==> src/rtl/mmio_responder.sv <==
// Data-memory responder: word RAM plus LED, cycle counter, TX FIFO and status page.
// Reads are combinational, writes land on the clock edge; a full TX FIFO drops pushes and sets sticky overflow.
module mmio_responder #(
    parameter int RAM_WORDS  = 64,
    parameter int FIFO_DEPTH = 4
) (
    input  logic        clk,
    input  logic        reset,
    input  logic        we,
    input  logic [31:0] a,
    input  logic [31:0] wd,
    output logic [31:0] rd,
    output logic [7:0]  leds,
    output logic [31:0] tx_data,
    output logic        tx_valid,
    input  logic        tx_ready
);

    localparam int AW = $clog2(RAM_WORDS);
    localparam int PW = $clog2(FIFO_DEPTH);
    localparam int CW = $clog2(FIFO_DEPTH + 1);

    localparam logic [31:0] ADDR_LED  = 32'hFFFF_0000;
    localparam logic [31:0] ADDR_CNT  = 32'hFFFF_0004;
    localparam logic [31:0] ADDR_TXD  = 32'hFFFF_0008;
    localparam logic [31:0] ADDR_STAT = 32'hFFFF_000C;

    // Storage
    logic [31:0]   r_mem [RAM_WORDS];
    logic [31:0]   r_fifo_mem [FIFO_DEPTH];
    logic [7:0]    r_leds;
    logic [31:0]   r_cycles;
    logic [PW-1:0] r_rd_ptr;
    logic [PW-1:0] r_wr_ptr;
    logic [CW-1:0] r_count;
    logic          r_ovf;

    // Decode on the word address; the byte offset never matters
    logic          w_sel_ram;
    logic          w_sel_led;
    logic          w_sel_cnt;
    logic          w_sel_txd;
    logic          w_sel_stat;
    logic [AW-1:0] w_ram_idx;

    assign w_sel_ram  = (a[31:AW+2] == '0);
    assign w_sel_led  = (a[31:2] == ADDR_LED[31:2]);
    assign w_sel_cnt  = (a[31:2] == ADDR_CNT[31:2]);
    assign w_sel_txd  = (a[31:2] == ADDR_TXD[31:2]);
    assign w_sel_stat = (a[31:2] == ADDR_STAT[31:2]);
    assign w_ram_idx  = a[AW+1:2];

    // FIFO status and handshake
    logic          w_full;
    logic          w_empty;
    logic          w_push;
    logic          w_pop;
    logic          w_push_ok;
    logic [31:0]   w_count_ext;
    logic [31:0]   w_stat;

    assign w_full      = (r_count == CW'(FIFO_DEPTH));
    assign w_empty     = (r_count == '0);
    assign tx_valid    = ~w_empty;
    assign w_pop       = tx_valid & tx_ready;
    assign w_push      = we & w_sel_txd;
    // A pop in the same edge frees the slot, so a push into a full FIFO still lands
    assign w_push_ok   = w_push & (~w_full | w_pop);
    assign tx_data     = w_empty ? 32'd0 : r_fifo_mem[r_rd_ptr];
    assign w_count_ext = 32'(r_count);
    assign w_stat      = {26'd0, r_ovf, w_count_ext[2:0], w_empty, w_full};
    assign leds        = r_leds;

    logic w_unused;
    assign w_unused = ^{a[1:0], w_count_ext[31:3]};

    always_comb begin
        rd = 32'd0;
        if (w_sel_ram) begin
            rd = r_mem[w_ram_idx];
        end else if (w_sel_led) begin
            rd = {24'd0, r_leds};
        end else if (w_sel_cnt) begin
            rd = r_cycles;
        end else if (w_sel_stat) begin
            rd = w_stat;
        end
    end

    // RAM and FIFO payload are deliberately not reset
    always_ff @(posedge clk) begin
        if (we && w_sel_ram) begin
            r_mem[w_ram_idx] <= wd;
        end
        if (w_push_ok) begin
            r_fifo_mem[r_wr_ptr] <= wd;
        end
    end

    always_ff @(posedge clk or negedge reset) begin
        if (!reset) begin
            r_leds   <= 8'd0;
            r_cycles <= 32'd0;
        end else begin
            r_cycles <= r_cycles + 32'd1;
            if (we && w_sel_led) begin
                r_leds <= wd[7:0];
            end
        end
    end

    always_ff @(posedge clk or negedge reset) begin
        if (!reset) begin
            r_rd_ptr <= '0;
            r_wr_ptr <= '0;
            r_count  <= '0;
            r_ovf    <= 1'b0;
        end else begin
            if (w_pop) begin
                r_rd_ptr <= r_rd_ptr + PW'(1);
            end
            if (w_push_ok) begin
                r_wr_ptr <= r_wr_ptr + PW'(1);
            end
            if (w_push_ok && !w_pop) begin
                r_count <= r_count + CW'(1);
            end else if (w_pop && !w_push_ok) begin
                r_count <= r_count - CW'(1);
            end
            if (w_push && !w_push_ok) begin
                r_ovf <= 1'b1;
            end else if (we && w_sel_stat && wd[5]) begin
                r_ovf <= 1'b0;
            end
        end
    end

endmodule

==> config.mk <==
export PLATFORM = asap7
export DESIGN_NAME = mmio_responder
export DESIGN_NICKNAME = d
export VERILOG_FILES = /design/src/rtl/mmio_responder.sv
export SDC_FILE = /design/constraint.sdc
export NUM_CORES = 2
export LEC_CHECK = 0
export ABC_AREA = 1
export BUFFER_PORTS_ARGS = -buffer_cell BUFx3_ASAP7_75t_R
export CAP_MARGIN = 0
export CORE_MARGIN = 1
export CORE_UTILIZATION = 46
export CORNER = BC
export CTS_CLUSTER_SIZE = 25
export DETAILED_ROUTE_END_ITERATION = 16
export PLACE_DENSITY = 0.7
export SYNTH_ARGS = -nofsm -noshare
export SYNTH_HDL_FRONTEND = slang
export SYNTH_SLANG_ARGS = --single-unit
==> constraint.sdc <==
# times in ps, capacitances in fF
create_clock -name clk -period 220 [get_ports clk]
set_input_delay 11 -clock clk [delete_from_list [all_inputs] [get_ports clk]]
set_output_delay 11 -clock clk [all_outputs]
set_load 1 [all_outputs]
After elaboration in Yosys (flattened, before gate mapping). Memory sizes are Yosys's and may differ from the RTL's. Cells that the tools add are included.

Shift-type cells: 0. Reductions and logical operators: 13. Bitwise logic cells: 6. $lt $le $gt $ge: 0. Mux-type cells: 13. Multiply operators: 0. Divide/modulo/power cells: 0. Add/subtract/negate cells: 5. Equal/unequal tests: 5.

Operators with widths (number): 2-to-1 mux 32 bit (4); == test 30 bit (second input constant) (4); adder 32 x 1 -> 32 bit (second input constant) (1); zero test 24 bit (1); logical AND 1 bit (7); 2-to-1 mux 1 bit (6); 2-to-1 mux 3 bit (2); 2-to-1 mux 6 bit (1); adder 2 x 1 -> 2 bit (second input constant) (2); nonzero test 2 bit (2); adder 3 x 1 -> 3 bit (second input constant) (1); AND 1 bit (3); == test 3 bit (second input constant) (1); zero test 3 bit (1); subtractor 3 x 1 -> 3 bit (second input constant) (1); zero test 1 bit (2); NOT 1 bit (2); bitwise OR 1 bit (1).

Memories kept: 2. Register bits after elaboration: 48. Bits in writable memories: 2176. Latch bits: 0. Logic and storage cells: 50. Bits of input ports: 68. ROM bits: 0.

Memory list: r_mem (words 64, width 32, rd ports 1, clocked after Yosys merged registers in 0, wr ports 1, line 29) `logic [31:0] r_mem [RAM_WORDS];`; r_fifo_mem (words 4, width 32, rd ports 1, clocked after Yosys merged registers in 0, wr ports 1, line 30) `logic [31:0] r_fifo_mem [FIFO_DEPTH];`.

Logic depth before layout (Yosys ltp).
Depth after elaboration: 9. Mapped depth: 13.

Worst setup path before layout. OpenSTA, ideal clock, no wires.

Path type: input-to-reg. Start point: input port a[5]. End point: register r_count[2]. Data arrival time: 245.8 ps. Path slack: -31.7 ps. Path buffers: 2. Stages on the path: 13. Setup time: 5.9 ps. Cell sequence: BUFx2 > INVx1 > AND2x2 > AND3x1 > AND3x1 > BUFx2 > AND2x2 > NAND3x1 > FAx1 > AND2x2 > INVx1 > NAND3x1 > NAND2x1.

Cells in the longest elaborated chain, start to end: 6.

Ends and longest elaborated chain: start: declaration (line 10) `input logic [31:0] a,`; == test 30 bit (*) (line 49) `assign w_sel_txd = (a[31:2] == ADDR_TXD[31:2]);`; AND 1 bit (*) (line 66) `assign w_push = we & w_sel_txd;`; AND 1 bit (*) (line 68) `assign w_push_ok = w_push & (~w_full | w_pop);`; zero test 1 bit (line 127) `end else if (w_pop && !w_push_ok) begin`; logical AND 1 bit (line 127); nonzero test 2 bit (no source line); end signal: assignment (line 126) `r_count <= r_count + CW'(1);`; end signal: assignment (line 128) `r_count <= r_count - CW'(1);`; end: declaration (line 35) `logic [CW-1:0] r_count;`.

Every way passes the cells marked *; elsewhere a longest branch is shown, timed or not. A chain may end at the register's enable or synchronous reset.

Worst setup path in the final report.
Start point: memory r_mem[54][22]. End point: output port rd[22].

Cells in the longest elaborated chain, start to end: 2.

Ends and longest elaborated chain: start: declaration (line 29); memory (64 x 32 bit); 2-to-1 mux 32 bit (line 79) `if (w_sel_ram) begin`; end: declaration (line 12) `output logic [31:0] rd,`.

No other way between the ends.

==> flow_metrics.env <==
export IMPL_status="finished with violations"
export IMPL_failed_checks="setup timing"
export IMPL_io_pins=141
export IMPL_slew_headroom=0.193
export IMPL_cts_root_buf="BUFx16f"
export IMPL_cp_start_kind="register"
export IMPL_dp_cells=14000
export IMPL_dieArea_mm2=0.00400
export IMPL_grt_max_degree=66
export IMPL_core_region_area_mm2=0.00374
export IMPL_wl_m2_mm=17.8
export IMPL_clockBufferDepth=4
export IMPL_grt_first_pass_wirelength_mm=75.8
export IMPL_cts_tree="built"
export IMPL_leakage_nw=1350
export IMPL_finalCritPeriodShare=1.36
export IMPL_drv_cap=0
export IMPL_most_common_layout_cells="2794 x NAND2x1, 2176 x DFFHQNx1, 1502 x AO21x1"
export IMPL_cts_sinks=2224
export IMPL_ant_nets=0
export IMPL_setup_worst_path_start="r_mem[54][22]"
export IMPL_final_common_cell="NAND2x1"
export IMPL_drt_pass1_iter_count=6
export IMPL_numCtsBuffers=116
export IMPL_crit_path_max_fanout=2
export IMPL_wl_m3_mm=26.1
export IMPL_yosys_register_bits=2224
export IMPL_fmax_mhz=3330
export IMPL_place_hpwl_mm=37.4
export IMPL_cp_required_ps=209
export IMPL_diodes=0
export IMPL_path_clk_slew_ps=18
export IMPL_hold_start="wd[23]"
export IMPL_h_tree_depth=3
export IMPL_drtIter0Drc=2787
export IMPL_finalClockSkew_ps=14.5
export IMPL_worst_hold_slack_ps=19.4
export IMPL_cp_end_kind="primary output"
export IMPL_vdd_drop_max_uv=11000
export IMPL_rows=226
export IMPL_insertion_delay_ps=105
export IMPL_wl_m4_mm=8.66
export IMPL_grtUsageTotal=0.155
export IMPL_place_gp_congestion=0.622
export IMPL_drive_above_1_share=0.183
export IMPL_wirelength_mm=54.3
export IMPL_maxSlewViolCount=0
export IMPL_yosysWarnings=1
export IMPL_hold_path_class="input pin to register"
export IMPL_grt_setup_unrepaired="true"
export IMPL_vias=134000
export IMPL_fin_ws_ps=-79.9
export IMPL_overflow=0
export IMPL_finalHoldViolCount=0
export IMPL_post_drt_wl_per_cell_um=3.70
export IMPL_start_util=0.462
export IMPL_io_buffers=138
export IMPL_arrival_ps=289
export IMPL_ys_flop_type="DFFHQNx1"
export IMPL_ys_seq_area_frac=0.378
export IMPL_post_route_min_period_ps=300
export IMPL_die_w_um=63.3
export IMPL_dieHeight_um=63.3
export IMPL_routed_top_layer="M6"
export IMPL_areaGrowthSynthToFinish_pct=11.8
export IMPL_setup_viol=199
export IMPL_worst_slew_pin_slew_ps=258
export IMPL_drc_errors=0
export IMPL_async_reset_ff_frac=0.0216
export IMPL_regToRegStartpoint="r_count[0]"
export IMPL_vias_per_cell=9.12
export IMPL_post_layout_nonfiller_instances=14700
export IMPL_path_class="register to primary output"
export IMPL_synth_distinct_cells=36
export IMPL_syn_area_mm2=0.00173
export IMPL_nets=14000
export IMPL_power_density_mw_per_mm2=18000
export IMPL_synthCells=13300
export IMPL_syn_avg_cell_area_um2=0.130
export IMPL_first_global_vias=112000
-- metrics by stage --
stage	utilization	area [µm²]	total power, mW	setup WS, ps	setup TNS, ps
after global placement	0.486	1820	20.2	-64.5	-78940
after CTS	0.514	1920	34.7	-105	-11513
final	0.517	1930	34.8	-79.9	-9730
after global routing	0.517	1930	35.3	-99.1	-12008
after floorplan	-	1730	18.8	-9.97	-7401
after detailed placement	0.486	1820	20.2	-64.2	-80613
-- flip-flops by register name (all words and copies together) (netlist names) --
| signal | flops |
|---|---|
| r_mem | 2048 |
| r_fifo_mem | 128 |
| r_cycles | 32 |
| leds | 8 |
| r_count | 3 |
| r_rd_ptr | 2 |
| r_wr_ptr | 2 |
| r_ovf | 1 |
-- per-layer routing --
layer / up-vias / track usage
M7: - / 0
M1: 46800 / -
M3: 11700 / 0.314
M4: 920 / 0.0512
M5: 32 / 0.0308
M6: 0 / 0.000337
M2: 74500 / 0.361
-- worst max-delay path, cell delays in order (launching register included) --
cell and delay (ps):
DFFHQNx1 35, INVx1 11, AO22x2 21, OAI21x1 10
NAND2x1 20, OAI21x1 10, NAND2x1 15, OAI21x1 21
NAND2x1 17, BUFx3 15
-- cell families after synthesis --
group / after synthesis / synth area share
and+or+nand+nor: 5047 / 0.296
xor gates and xnor gates: 30 / 0.00279
adders and majority gates: 1 / 0.000118
other: 1 / 0.0000253
buffers and inverters: 2269 / 0.0851
AOI/OAI and AO/OA: 3688 / 0.238
DFF: 2224 / 0.378
-- final timing paths --
kind                                     endpoint  slack (ps)  depth (start not counted)
worst max-delay path                       rd[22]         -80                          9
worst min-delay path                r_mem[40][23]          19                          8
worst max register to register  r_fifo_mem[2][20]         -56                         13
worst min register to register       r_mem[27][6]          35                          1
max in group asynchronous                   r_ovf          91                         12
min in group asynchronous            r_cycles[21]          32                         12
-- final cells by class --
| cell class | count | area [µm²] |
|---|---|---|
| fillers | 17800 | 1810 |
| multi-input cells | 8766 | 932 |
| flip-flops and latches | 2224 | 653 |
| repair buffers | 2017 | 220 |
| clock buffers | 189 | 66.2 |
| inverters | 749 | 34.8 |
| well taps | 680 | 19.8 |
| clock inverters | 20 | 2.27 |
| tie cells | 48 | 2.10 |
-- power breakdown --
part           switching, mW  internal [mW]
clock network           5.83           9.05
logic                   2.99           1.89
registers             0.0126           15.1
-- Yosys cell counts, types with 2 or more instances --
library cell	number	area (µm²)
BUFx5	27	3.15
AND3x1	19	1.66
NAND2x1	2833	248
XOR2x2	28	4.49
NAND3x1	680	109
AND2x2	29	2.54
NOR2x2	4	0.583
AOI21x1	193	22.5
NOR3x1	6	0.962
AO22x1	102	13.4
INVx1	748	32.7
NOR2x1	129	11.3
XNOR2x2	2	0.321
OR4x1	1321	135
DFFASRHQNx1	48	18.2
OA22x2	6	0.875
OA21x2	11	1.12
AO21x1	1516	133
OR2x2	10	0.875
OAI22x1	643	93.7
BUFx3	73	6.39
BUFx6f	10	1.46
BUFx2	1395	102
DFFHQNx1	2176	635
BUFx4	15	1.53
NAND2x2	4	0.583
OAI21x1	1053	123
AND4x1	8	0.816
AOI211x1	2	0.350
OR3x1	2	0.175
AOI22x1	162	23.6
-- repair_timing --
action / CTS / global route
resized for setup: 208 / 134
pin swaps: 190 / 185
hold endpoints to repair: 2240 / 0
setup endpoints to repair: 199 / 214
hold buffers: 326 / 0
setup buffers: 40 / 60
gates cloned: 29 / 7
No activity file was read; power rests on OpenSTA's default activity.
